### src/rtl/solo_squash_pkg.sv
// ----------------------------------------------------------------------------
// solo_squash_pkg
// Shared definitions for the solo_squash board wrapper and input conditioning.
//   state_e             : per-channel debounce FSM state encoding
//   DEBOUNCE_10MS_25MHZ : cycles in 10 ms at a 25 MHz pixel clock
// ----------------------------------------------------------------------------
package solo_squash_pkg;

    typedef enum logic [1:0] {
        REL   = 2'd0,   // stable released
        PWAIT = 2'd1,   // press pending
        PRS   = 2'd2,   // stable pressed
        RWAIT = 2'd3    // release pending
    } state_e;

    localparam int unsigned DEBOUNCE_10MS_25MHZ = 250000;

endpackage

### src/rtl/button_conditioner_if.sv
// ----------------------------------------------------------------------------
// button_conditioner_if
// Bundles the button-side signals of button_conditioner.
//   i_btn_raw_n : raw asynchronous pins, 0 = pressed (driven by board side)
//   o_btn_n     : debounced level, 0 = pressed
//   o_press     : one-cycle pulse on debounced falling level
//   o_release   : one-cycle pulse on debounced rising level
// Modports: master = board/game side, slave = conditioner.
// ----------------------------------------------------------------------------
interface button_conditioner_if #(
    parameter int unsigned NUM_BTNS = 5
);
    logic [NUM_BTNS-1:0] i_btn_raw_n;
    logic [NUM_BTNS-1:0] o_btn_n;
    logic [NUM_BTNS-1:0] o_press;
    logic [NUM_BTNS-1:0] o_release;

    modport master (
        output i_btn_raw_n,
        input  o_btn_n,
        input  o_press,
        input  o_release
    );

    modport slave (
        input  i_btn_raw_n,
        output o_btn_n,
        output o_press,
        output o_release
    );
endinterface

### src/rtl/button_conditioner_debounce_channel.sv
// ----------------------------------------------------------------------------
// debounce_channel
// Single-bit synchroniser + debounce FSM + press/release pulse generation.
//   clk       : pixel clock
//   reset     : synchronous, active-high
//   i_raw_n   : raw asynchronous pin, 0 = pressed
//   o_btn_n   : debounced registered level, 0 = pressed
//   o_press   : one-cycle pulse coincident with o_btn_n falling
//   o_release : one-cycle pulse coincident with o_btn_n rising
// ----------------------------------------------------------------------------
module debounce_channel
    import solo_squash_pkg::*;
#(
    parameter int unsigned SYNC_STAGES     = 2,
    parameter int unsigned DEBOUNCE_CYCLES = DEBOUNCE_10MS_25MHZ
) (
    input  logic clk,
    input  logic reset,
    input  logic i_raw_n,
    output logic o_btn_n,
    output logic o_press,
    output logic o_release
);
    localparam int unsigned CNT_W = $clog2(DEBOUNCE_CYCLES);
    localparam logic [CNT_W-1:0] CntMax = CNT_W'(DEBOUNCE_CYCLES - 1);
    localparam logic [CNT_W-1:0] CntOne = CNT_W'(1);

    logic [SYNC_STAGES-1:0] r_sync;
    state_e                 r_state;
    logic [CNT_W-1:0]       r_cnt;
    logic                   r_btn_n;
    logic                   r_press;
    logic                   r_release;

    state_e                 w_state_nxt;
    logic [CNT_W-1:0]       w_cnt_nxt;
    logic                   w_btn_n_nxt;
    logic                   w_press_nxt;
    logic                   w_release_nxt;
    logic                   w_sync;

    assign w_sync = r_sync[SYNC_STAGES-1];

    always_ff @(posedge clk) begin
        if (reset) begin
            r_sync    <= '1;
            r_state   <= REL;
            r_cnt     <= '0;
            r_btn_n   <= 1'b1;
            r_press   <= 1'b0;
            r_release <= 1'b0;
        end else begin
            r_sync    <= {r_sync[SYNC_STAGES-2:0], i_raw_n};
            r_state   <= w_state_nxt;
            r_cnt     <= w_cnt_nxt;
            r_btn_n   <= w_btn_n_nxt;
            r_press   <= w_press_nxt;
            r_release <= w_release_nxt;
        end
    end

    // Counter only increments below CntMax, so it cannot wrap.
    always_comb begin
        w_state_nxt   = r_state;
        w_cnt_nxt     = r_cnt;
        w_btn_n_nxt   = r_btn_n;
        w_press_nxt   = 1'b0;
        w_release_nxt = 1'b0;
        unique case (r_state)
            REL: begin
                if (!w_sync) begin
                    w_state_nxt = PWAIT;
                    w_cnt_nxt   = CntOne;
                end
            end
            PWAIT: begin
                if (w_sync) begin
                    w_state_nxt = REL;
                    w_cnt_nxt   = '0;
                end else if (r_cnt == CntMax) begin
                    w_state_nxt = PRS;
                    w_cnt_nxt   = '0;
                    w_btn_n_nxt = 1'b0;
                    w_press_nxt = 1'b1;
                end else begin
                    w_cnt_nxt = r_cnt + 1'b1;
                end
            end
            PRS: begin
                if (w_sync) begin
                    w_state_nxt = RWAIT;
                    w_cnt_nxt   = CntOne;
                end
            end
            RWAIT: begin
                if (!w_sync) begin
                    w_state_nxt = PRS;
                    w_cnt_nxt   = '0;
                end else if (r_cnt == CntMax) begin
                    w_state_nxt   = REL;
                    w_cnt_nxt     = '0;
                    w_btn_n_nxt   = 1'b1;
                    w_release_nxt = 1'b1;
                end else begin
                    w_cnt_nxt = r_cnt + 1'b1;
                end
            end
            default: begin
                w_state_nxt = REL;
                w_cnt_nxt   = '0;
            end
        endcase
    end

    assign o_btn_n   = r_btn_n;
    assign o_press   = r_press;
    assign o_release = r_release;
endmodule

### src/rtl/button_conditioner.sv
// ----------------------------------------------------------------------------
// button_conditioner
// Multi-channel pushbutton synchroniser/debouncer for the solo_squash core.
//   clk   : pixel clock
//   reset : synchronous, active-high
//   bus   : button_conditioner_if.slave (raw pins in; level and pulses out)
// Each channel is an independent debounce_channel; no logic is shared.
// ----------------------------------------------------------------------------
module button_conditioner
    import solo_squash_pkg::*;
#(
    parameter int unsigned NUM_BTNS        = 5,
    parameter int unsigned SYNC_STAGES     = 2,
    parameter int unsigned DEBOUNCE_CYCLES = DEBOUNCE_10MS_25MHZ
) (
    input  logic                  clk,
    input  logic                  reset,
    button_conditioner_if.slave   bus
);
    logic [NUM_BTNS-1:0] w_btn_n;
    logic [NUM_BTNS-1:0] w_press;
    logic [NUM_BTNS-1:0] w_release;

    for (genvar g = 0; g < NUM_BTNS; g++) begin : g_ch
        debounce_channel #(
            .SYNC_STAGES     (SYNC_STAGES),
            .DEBOUNCE_CYCLES (DEBOUNCE_CYCLES)
        ) u_ch (
            .clk       (clk),
            .reset     (reset),
            .i_raw_n   (bus.i_btn_raw_n[g]),
            .o_btn_n   (w_btn_n[g]),
            .o_press   (w_press[g]),
            .o_release (w_release[g])
        );
    end

    assign bus.o_btn_n   = w_btn_n;
    assign bus.o_press   = w_press;
    assign bus.o_release = w_release;
endmodule

### src/flat_wrapper.sv
// flat-port wrapper written by rule: the top's interface ports become plain ports
module button_conditioner_flat import solo_squash_pkg::*;
#(
    parameter int unsigned NUM_BTNS        = 5,
    parameter int unsigned SYNC_STAGES     = 2,
    parameter int unsigned DEBOUNCE_CYCLES = DEBOUNCE_10MS_25MHZ
)
  (clk, reset, bus_i_btn_raw_n, bus_o_btn_n, bus_o_press, bus_o_release);
  button_conditioner_if #(.NUM_BTNS(NUM_BTNS)) bus_i ();
  input  logic clk;
  input  logic reset;
  input wire logic [$bits(bus_i.i_btn_raw_n)-1:0] bus_i_btn_raw_n;
  output wire logic [$bits(bus_i.o_btn_n)-1:0] bus_o_btn_n;
  output wire logic [$bits(bus_i.o_press)-1:0] bus_o_press;
  output wire logic [$bits(bus_i.o_release)-1:0] bus_o_release;
  assign bus_i.i_btn_raw_n = bus_i_btn_raw_n;
  assign bus_o_btn_n = bus_i.o_btn_n;
  assign bus_o_press = bus_i.o_press;
  assign bus_o_release = bus_i.o_release;
  button_conditioner #(.NUM_BTNS(NUM_BTNS), .SYNC_STAGES(SYNC_STAGES), .DEBOUNCE_CYCLES(DEBOUNCE_CYCLES)) u_core (.clk(clk), .reset(reset), .bus(bus_i));
endmodule
### config.mk
export PLATFORM = ihp-sg13g2
export DESIGN_NAME = button_conditioner_flat
export DESIGN_NICKNAME = d
export VERILOG_FILES = /design/src/rtl/solo_squash_pkg.sv /design/src/rtl/button_conditioner_if.sv /design/src/rtl/button_conditioner_debounce_channel.sv /design/src/rtl/button_conditioner.sv /design/src/flat_wrapper.sv
export SDC_FILE = /design/constraint.sdc
export NUM_CORES = 1
export LEC_CHECK = 0
export ABC_CLOCK_PERIOD_IN_PS = 1700
export BUFFER_PORTS_ARGS = -buffer_cell sg13g2_buf_2
export CORE_UTILIZATION = 50
export DETAILED_ROUTE_END_ITERATION = 6
export MAX_ROUTING_LAYER = Metal4
export PLACE_DENSITY = 0.69
export SYNTH_ARGS = -nofsm -noshare
export SYNTH_HDL_FRONTEND = slang
export SYNTH_SLANG_ARGS = --single-unit
### constraint.sdc
create_clock -name clk -period 1.7 [get_ports clk]
set_clock_uncertainty 0.15 [all_clocks]
set_input_delay 0.255 -clock clk [delete_from_list [all_inputs] [get_ports clk]]
set_output_delay 0.255 -clock clk [all_outputs]
set_load 0.005 [all_outputs]
### Word-level counts from Yosys, hierarchy flattened

Index checks and enable logic that the tools add are counted.
W data, S select, Z words.

| storage, ports and cells | value |
|---|---|
| bits in registers | 125 |
| output and inout bits | 15 |
| word-level logic and storage cells | 240 |

| operators by class | value |
|---|---|
| add/subtract/negate cells | 5 |
| equal/unequal tests | 60 |
| multiplexer cells | 95 |
| bitwise operators | 15 |
| reduce and logical (&&, ||, !) cells | 35 |

Operators by type and width:

| operator | count |
|---|---|
| $mux W18 | 25 |
| $pmux W18 S4 | 5 |
| $add A18 B1 Y18 const B | 5 |
| $eq A18 B18 Y1 const B | 5 |
| $mux W2 | 30 |
| $ne A2 B2 Y1 const B | 30 |
| $pmux W2 S4 | 5 |
| $ne A3 B3 Y1 const B | 10 |
| $reduce_or A3 Y1 | 10 |
| $mux W1 | 25 |
| $reduce_and A5 Y1 | 5 |
| $eq A2 B2 Y1 const B | 10 |
| $reduce_and A4 Y1 | 5 |
| $not A1 Y1 | 15 |
| $eq A2 B1 Y1 const B | 5 |
| $logic_not A2 Y1 | 5 |
| $pmux W1 S2 | 5 |
| $reduce_and A2 Y1 | 5 |
| $reduce_bool A2 Y1 | 5 |

### Depth between registers and ports, before layout

Gate-level depths: netlist of run 1.

| depth | value |
|---|---|
| depth in word-level cells | 4 |
| depth in mapped cells | 8 |

### By module

A second synthesis of run 1 with hierarchy kept.

| second synthesis, totals | value |
|---|---|
| cell total of the unflattened synthesis | 745 |
| area total of the unflattened synthesis | 12259.6 um2 |

By module, submodules not included:

| module | instances | cells an instance | area each (um2) | sequential area each (um2) |
|---|---|---|---|---|
| debounce_channel (u_core.g_ch[1].u_ch ...) | 3 | 148 | 2434.8 | 1224.7 |
| debounce_channel (u_core.g_ch[2].u_ch) | 1 | 154 | 2521.9 | 1224.7 |
| debounce_channel (u_core.g_ch[0].u_ch) | 1 | 147 | 2433.1 | 1224.7 |

### Worst setup path before layout of run 1

Ideal clock, no wire load.

| path | value |
|---|---|
| kind | reg2reg |
| start point | register u_core.g_ch[1].u_ch.r_cnt[0] |
| end point | register u_core.g_ch[1].u_ch.r_cnt[17] |
| arrival | 1.032 ns |
| data required time | 1.423 ns |
| slack | 0.391 ns |
| cell stages (with the launch flop) | 8 |
| path through | dfrbpq_1 buf_8 nand4_1 buf_4 nor4_1 and2_1 nand4_1 a22oi_1 |

| between the ends | value |
|---|---|
| word-level cells in the longest chain between the ends | 4 |
| elaborated cells between the ends (all ways) | 6 |

Ends and longest elaborated chain:

| what | line | text |
|---|---|---|
| start: declaration | button_conditioner_debounce_channel.sv:30 | `logic [CNT_W-1:0] r_cnt;` |
| start signal: assignment | button_conditioner_debounce_channel.sv:55 | `r_cnt <= w_cnt_nxt;` |
| $add A18 B1 Y18 / $eq A18 B18 Y1 (equally long branches) | - |  |
| $mux W18 (*) | button_conditioner_debounce_channel.sv:80, button_conditioner_debounce_channel.sv:99 |  |
| $mux W18, on equally long branches | button_conditioner_debounce_channel.sv:96, button_conditioner_debounce_channel.sv:77 |  |
| $pmux W18 S4 (*) | button_conditioner_debounce_channel.sv:69 | `unique case (r_state)` |

Mark *: on every way between the ends. The rest lies on a longest branch, timed or not.
A chain may end at the register's enable or synchronous reset.

### Worst setup path after layout of run 1

| path | value |
|---|---|
| start point | register u_core.g_ch[2].u_ch.r_cnt[5] |
| end point | register u_core.g_ch[2].u_ch.r_cnt[13] |

| between the ends | value |
|---|---|
| word-level cells in the longest chain between the ends | 4 |
| elaborated cells between the ends (all ways) | 6 |

Ends and longest elaborated chain:

| what | line |
|---|---|
| start: declaration | button_conditioner_debounce_channel.sv:30 |
| start signal: assignment | button_conditioner_debounce_channel.sv:55 |
| $add A18 B1 Y18 / $eq A18 B18 Y1 (equally long branches) | - |
| $mux W18 (*) | button_conditioner_debounce_channel.sv:80, button_conditioner_debounce_channel.sv:99 |
| $mux W18, on equally long branches | button_conditioner_debounce_channel.sv:96, button_conditioner_debounce_channel.sv:77 |
| $pmux W18 S4 (*) | button_conditioner_debounce_channel.sv:69 |

Marks and branches as above.

==> key figures, run 1 <==
Route
  – Starting DRC count in detailed routing: ~300
  – Drt first pass iters: 7
  – Via density: approximately 5.7
  – Final ANT Viol Nets: 0
  – Routed wire length: 18600 um
  – WL Metal3: a little under 8000 um
  – Wl on Metal2: 10100 um
  – Via count: between 5000 and 6000
  – # DRC: 0
  – Routed Metal4 length: between 600 and 700 um
  – Wirelength per Cell: about 20 um

Finish
  – Final Core Density: 0.618
  – P&R area growth vs syn: 20.3%
  – Area of the multi-input gates: about 5100 um^2
  – # fillers: between 1000 and 1500
  – # diodes: 0
  – Share of cells above drive strength 1: 0.0911
  – Final #Nets: just over 900
  – Fin area: roughly 14000 um^2
  – Register Area: around 6100 um^2

Synthesis
  – Seq cells post-synth: 125
  – Synth area leaders: dfrbpq_1 (51%), nor2_1 (6.1%), xor2_1 (5.6%)
  – Top post-synthesis cells by count: dfrbpq_1 (125), nor2_1 (101), nand3_1 (48)
  – Post-Syn Instances: between 700 and 800
  – Most common cell in the netlist: dfrbpq_1
  – Synth warn: 1
  – Mean post-synth cell area: around 16 um^2
  – Post-synth top area share: 0.512
  – Seq/Total Area, Yosys: 0.512
  – Synthesized area: roughly 12000 um^2
  – Dominant synthesized flop cell: dfrbpq_1
  – Synth cell types: 34
  – Leading area contributor after synthesis: dfrbpq_1

Clocking
  – Worst-skew pair later-pin latency: approximately 0.37 ns
  – Clock sink count: about 130
  – Clock-pin slew on the worst setup and hold paths: roughly 0.02 ns
  – Cts repair resizes: 0
  – Bufs on Longest Clock Path: 3
  – Root buffer cell: buf_8
  – H-tree depth: 5
  – TritonCTS Buffers: a little under 50
  – CTS tree: built

Outcome
  – Status: finished, violations left
  – Failing checks: max-fanout violations

Power and ir drop
  – Peak VDD IR: 0.00809 V
  – P_int: slightly below 7 mW
  – Combinational fraction of design power: 0.024
  – Switching pwr: about 1.2 mW
  – Leak Pwr: around 630 nW
  – Power density over cell area: around 560 nW/um^2
  – Clk pwr share: 0.478
  – Net Sw Frac: 0.154
  – Seq pwr share: 0.498

Floorplan
  – Cell Rows: 40
  – Initial Utilization: 0.514
  – N_taps: 0
  – Die Span X: approximately 190 um
  – IO Pins: 22
  – Die height: 190 um
  – Die ar.: about 36000 um^2
  – Core Box Area: around 23000 um^2

Timing
  – Setup violators final: 0
  – F_max: 652 MHz
  – Period utilisation layout: 0.902
  – Final hold vios: 0
  – RSZ-0062 raised after global routing: no
  – Max-fanout violation count: 1
  – TNS Setup: 0 ns
  – Setup WS post-layout: between 0.15 and 0.2 ns
  – Max-slew headroom: 0.858
  – Tmin final: ~1.5 ns
  – Final Max Tran Viols: 0
  – Hold_ws: 0.0353 ns
  – Worst Tran Pin Value: roughly 0.36 ns

Setup path
  – Maximum fanout along the worst path: 6
  – CP Class: reg -> reg
  – Worst r2r dst: u_core.g_ch[2].u_ch.r_cnt[13]
  – WP data required: roughly 1.8 ns
  – Register-to-register setup slack: 0.17 ns
  – R2R depth: 5
  – Crit start category: flip-flop
  – Arrival time at the worst endpoint: 1.62 ns
  – Worst r2r src: u_core.g_ch[2].u_ch.r_cnt[5]
  – Crit. End Element: flip-flop

GRT
  – Grt ovf: 0
  – First-pass GRT wire length: between 30000 and 40000 um
  – Vias in the first global route: ~5300
  – GRT Total Usage: 0.100
  – Largest net degree at the start of global routing: 17
  – Initial antenna violation count: 0

Placed design
  – Placed Area: between 10000 and 15000 um^2
  – GPL Wtd Cong: between 0.5 and 0.6
  – IO Port Bufs: 21
  – Dpl ws: between 0.15 and 0.2 ns
  – Hpwl dp: approximately 14000 um

Hold path
  – HP Start: reset
  – Hold path endpoint: u_core.g_ch[4].u_ch.r_sync[1]
  – Worst min-delay path class: in -> reg
  – Hold Path Depth: 2

Run
  – Number of max-cap violations: 0
layer usage:
layer   vias to the layer above  track usage  part of all wire
Metal2                     2249        0.192              0.55
Metal4                        0     0.000372             0.036
Metal1                     2794            -                 -
Metal5                        -            -                 0
Metal3                      138        0.107              0.42
worst max-delay path, cell delays in order, from the launching register on:
cell and delay, ns:
dfrbpq_1 0.21, nand4_1 0.34, nor4_1 0.36, nand3_1 0.16, xor2_1 0.12, nor2_1 0.06
sequential cells by signal (all words and copies together), names as in the netlist:
| signal | flops |
|---|---|
| u_core.g_ch.u_ch.o_btn_n | 5 |
| u_core.g_ch.u_ch.o_press | 5 |
| u_core.g_ch.u_ch.o_release | 5 |
| u_core.g_ch.u_ch.r_cnt | 90 |
| u_core.g_ch.u_ch.r_state | 10 |
| u_core.g_ch.u_ch.r_sync | 10 |
cell families (layout without fill, tap and decap cells):
group,Yosys count,count (layout),synth area share
xor+xnor,73,73,0.0885
simple gates,363,363,0.274
mux,4,4,0.00606
compound gates,67,67,0.0567
flops,125,125,0.512
buf+inv,96,154,0.0628
other cells,1,125,0.000606
worst max path at each step:
stage	startpoint	to	slack [ns]	depth (start not counted)
finish	u_core.g_ch[2].u_ch.r_cnt[5]	u_core.g_ch[2].u_ch.r_cnt[13]	0.17	5
global route	u_core.g_ch[2].u_ch.r_cnt[0]	u_core.g_ch[2].u_ch.r_cnt[16]	0.05	6
CTS	u_core.g_ch[2].u_ch.r_cnt[0]	u_core.g_ch[2].u_ch.r_cnt[16]	0.15	6
detailed placement	u_core.g_ch[2].u_ch.r_cnt[0]	u_core.g_ch[2].u_ch.r_cnt[16]	0.19	6
global placement	u_core.g_ch[0].u_ch.r_cnt[4]	u_core.g_ch[0].u_ch.o_btn_n	0.24	5
floorplan	u_core.g_ch[1].u_ch.r_cnt[0]	u_core.g_ch[1].u_ch.r_cnt[17]	0.39	7
final cells by class:
cell class / instances / share of cell area
clock inverter: 3 / 0.00113
multi-input combinational: 507 / 0.353
tie: 125 / 0.0630
inverter: 35 / 0.0132
clock buffer: 49 / 0.104
sequential: 125 / 0.425
timing repair buffer: 67 / 0.0399
layout by cell type, fill, tap and decap left out, drive strengths merged, types with 5 or more instances in the layout:
master	n
a21o	12
a21oi	22
a22oi	9
and2	12
and3	5
and4	8
buf	111
dfrbpq	125
dlygate4sd3	5
inv	38
nand2	44
nand2b	18
nand3	48
nand4	35
nor2	101
nor2b	10
nor3	34
nor4	27
o21ai	23
or2	18
tiehi	125
xnor2	27
xor2	46
power by group through the flow:
stage,logic [mW],clock network (mW),registers [mW]
2_1_floorplan,0.153,0,4.05
3_3_place_gp,0.178,0,4.06
3_5_place_dp,0.183,0,4.06
4_1_cts,0.191,3.93,4.03
5_1_grt,0.222,4.09,4.04
6_report,0.194,3.88,4.03
metrics by stage:
step / cells / total power [mW]
after floorplan: 853 / 4.20
after global placement: 854 / 4.24
after detailed placement: 854 / 4.25
after CTS: 911 / 8.16
after global routing: 911 / 8.35
final: 911 / 8.11
timing repair:
action | CTS | global route
setup buffers | 0 | 0
hold endpoints to repair | 5 | 0
hold buffers | 5 | 0
Power figures use the tool's default switching activity.
==> run 2: changes to the inputs <==
--- a/config.mk
+++ b/config.mk
@@ -10,7 +10,7 @@
 export CORE_UTILIZATION = 50
 export DETAILED_ROUTE_END_ITERATION = 6
 export MAX_ROUTING_LAYER = Metal4
-export PLACE_DENSITY = 0.69
+export PLACE_DENSITY = 0.77
 export SYNTH_ARGS = -nofsm -noshare
 export SYNTH_HDL_FRONTEND = slang
 export SYNTH_SLANG_ARGS = --single-unit
==> run 2 against run 1 <==
The run still ends with max-fanout violations unresolved. Sequential power about the same. First-iteration DRC count decreased by 2.4%. Flip-flop and latch count unchanged. Critical path type unchanged. Largest power group unchanged.
==> key figures, run 2 (same netlist as run 1, synthesis figures left out) <==
Setup path
  – WP data required: between 1.5 and 2 ns
  – Maximum fanout along the worst path: 7
  – Crit. End Element: flip-flop
  – Arrival time at the worst endpoint: 1.60 ns
  – CP Class: reg -> reg
  – Crit start category: flip-flop

Timing
  – Period utilisation layout: 0.886
  – TNS Setup: 0 ns
  – Hold_ws: between 0.1 and 0.15 ns
  – Worst Tran Pin Value: between 0.4 and 0.5 ns
  – Final hold vios: 0
  – RSZ-0062 raised after global routing: no
  – Tmin final: 1.51 ns
  – Final Max Tran Viols: 0
  – Max-slew headroom: 0.830
  – Max-fanout violation count: 1
  – Setup WS post-layout: approximately 0.19 ns
  – Setup violators final: 0
  – F_max: about 660 MHz

Clocking
  – H-tree depth: 5
  – Bufs on Longest Clock Path: 3
  – Root buffer cell: buf_8
  – Clock sink count: 125
  – Worst-skew pair later-pin latency: approximately 0.37 ns
  – Clock-pin slew on the worst setup and hold paths: about 0.02 ns
  – Cts repair resizes: 0
  – TritonCTS Buffers: 49
  – CTS tree: built

Outcome
  – Failing checks: max-fanout violations
  – Status: finished, violations left

GRT
  – Grt ovf: 0
  – GRT Total Usage: 0.0956
  – Vias in the first global route: 5266
  – Largest net degree at the start of global routing: 17
  – First-pass GRT wire length: about 30000 um
  – Initial antenna violation count: 0

Power and ir drop
  – Combinational fraction of design power: 0.024
  – Peak VDD IR: 0.00518 V
  – Power density over cell area: about 560 nW/um^2
  – P_int: just under 7 mW
  – Net Sw Frac: 0.153
  – Seq pwr share: 0.498
  – Switching pwr: 1.24 mW
  – Leak Pwr: 628 nW
  – Power, Total: 8.10 mW
  – Clk pwr share: 0.478

Finish
  – P&R area growth vs syn: 20.5%
  – Commonest cells after routing, fill and taps aside: dfrbpq_1 (125), tiehi (125), nor2_1 (101), nand3_1 (48), xor2_1 (46)
  – Largest register by flop count: u_core.g_ch.u_ch.r_cnt
  – # fillers: approximately 1200
  – Area of the multi-input gates: 5090 um^2
  – Final Core Density: 0.619
  – Largest regs: u_core.g_ch.u_ch.r_cnt: 90 flops, u_core.g_ch.u_ch.r_state: 10 flops, u_core.g_ch.u_ch.r_sync: 10 flops
  – Share of cells above drive strength 1: 0.0922
  – Layout Cells excl Fill: 911
  – Register Area: between 6000 and 7000 um^2
  – Fin area: approximately 14000 um^2
  – # diodes: 0
  – Number of flip-flops in the largest register: 90
  – Final #Nets: ~920

Placed design
  – Dpl cells: approximately 850
  – Hpwl dp: around 13000 um
  – IO Port Bufs: 21
  – Placed Area: roughly 13000 um^2
  – GPL Wtd Cong: around 0.56
  – Dpl ws: between 0.1 and 0.15 ns

Route
  – WL Metal3: roughly 7700 um
  – Via density: roughly 5.5
  – Wirelength per Cell: between 15 and 20 um
  – Drt first pass iters: 4
  – Routed wire length: 17500 um
  – Final ANT Viol Nets: 0
  – Wl on Metal2: about 9500 um
  – Via count: 5047
  – # DRC: 0
  – Highest metal used: Metal4
  – Routed Metal4 length: around 330 um
  – Starting DRC count in detailed routing: between 200 and 300

Hold path
  – Worst min-delay path class: reg -> reg

Run
  – Number of max-cap violations: 0

Floorplan
  – Die height: 190 um
  – Cell Rows: 40
  – Die ar.: about 36000 um^2
  – N_taps: 0
  – IO Pins: 22
  – Die Span X: around 190 um
  – Initial Utilization: 0.514
  – Core Box Area: roughly 23000 um^2
==> run 2: cell type report <==
type / instances / share of cell area
Clock buffer: 49 / 0.104
Clock inverter: 3 / 0.00113
Inverter: 35 / 0.0132
Multi-Input combinational cell: 507 / 0.353
Sequential cell: 125 / 0.425
Tie cell: 125 / 0.0629
Timing Repair Buffer: 67 / 0.0410
==> run 2: layer usage <==
layer   global-route usage  vias to the layer above
Metal5                   -                        -
Metal3               0.108                       76
Metal4            0.000991                        0
Metal1                   -                     2786
Metal2               0.174                     2185
==> run 2: repair_timing <==
item                                    4_1_cts  5_1_grt
hold buffers                                  6        0
hold endpoints to repair                      6        0
setup buffers                                 0        2
endpoints found under the setup margin        0        1
==> run 2: worst paths after layout <==
| kind | slack, ns | cells after the start | startpoint | end |
|---|---|---|---|---|
| worst max-delay path | 0.19 | 6 | u_core.g_ch[4].u_ch.r_sync[1] | u_core.g_ch[4].u_ch.r_cnt[8] |
| worst min-delay path | 0.12 | 1 | u_core.g_ch[1].u_ch.r_sync[0] | u_core.g_ch[1].u_ch.r_sync[1] |
| worst max register to register | 0.19 | 6 | u_core.g_ch[4].u_ch.r_sync[1] | u_core.g_ch[4].u_ch.r_cnt[8] |
| worst min register to register | 0.12 | 1 | u_core.g_ch[1].u_ch.r_sync[0] | u_core.g_ch[1].u_ch.r_sync[1] |
==> run 2: power groups by stage <==
stage                     sequential, mW  combinational, mW  clock [mW]
after floorplan                     4.05              0.153           0
after global placement              4.06              0.178           0
after detailed placement            4.06              0.180           0
after CTS                           4.03              0.190        3.92
after global routing                4.04              0.222        4.07
final                               4.03              0.193        3.87
==> run 2: critical path: stages, from the launching register on <==
cell and delay [ns]:
dfrbpq_1 0.26, xor2_1 0.21, a21oi_1 0.25, buf_1 0.19
nand4_1 0.15, xor2_1 0.13, nor2_1 0.05
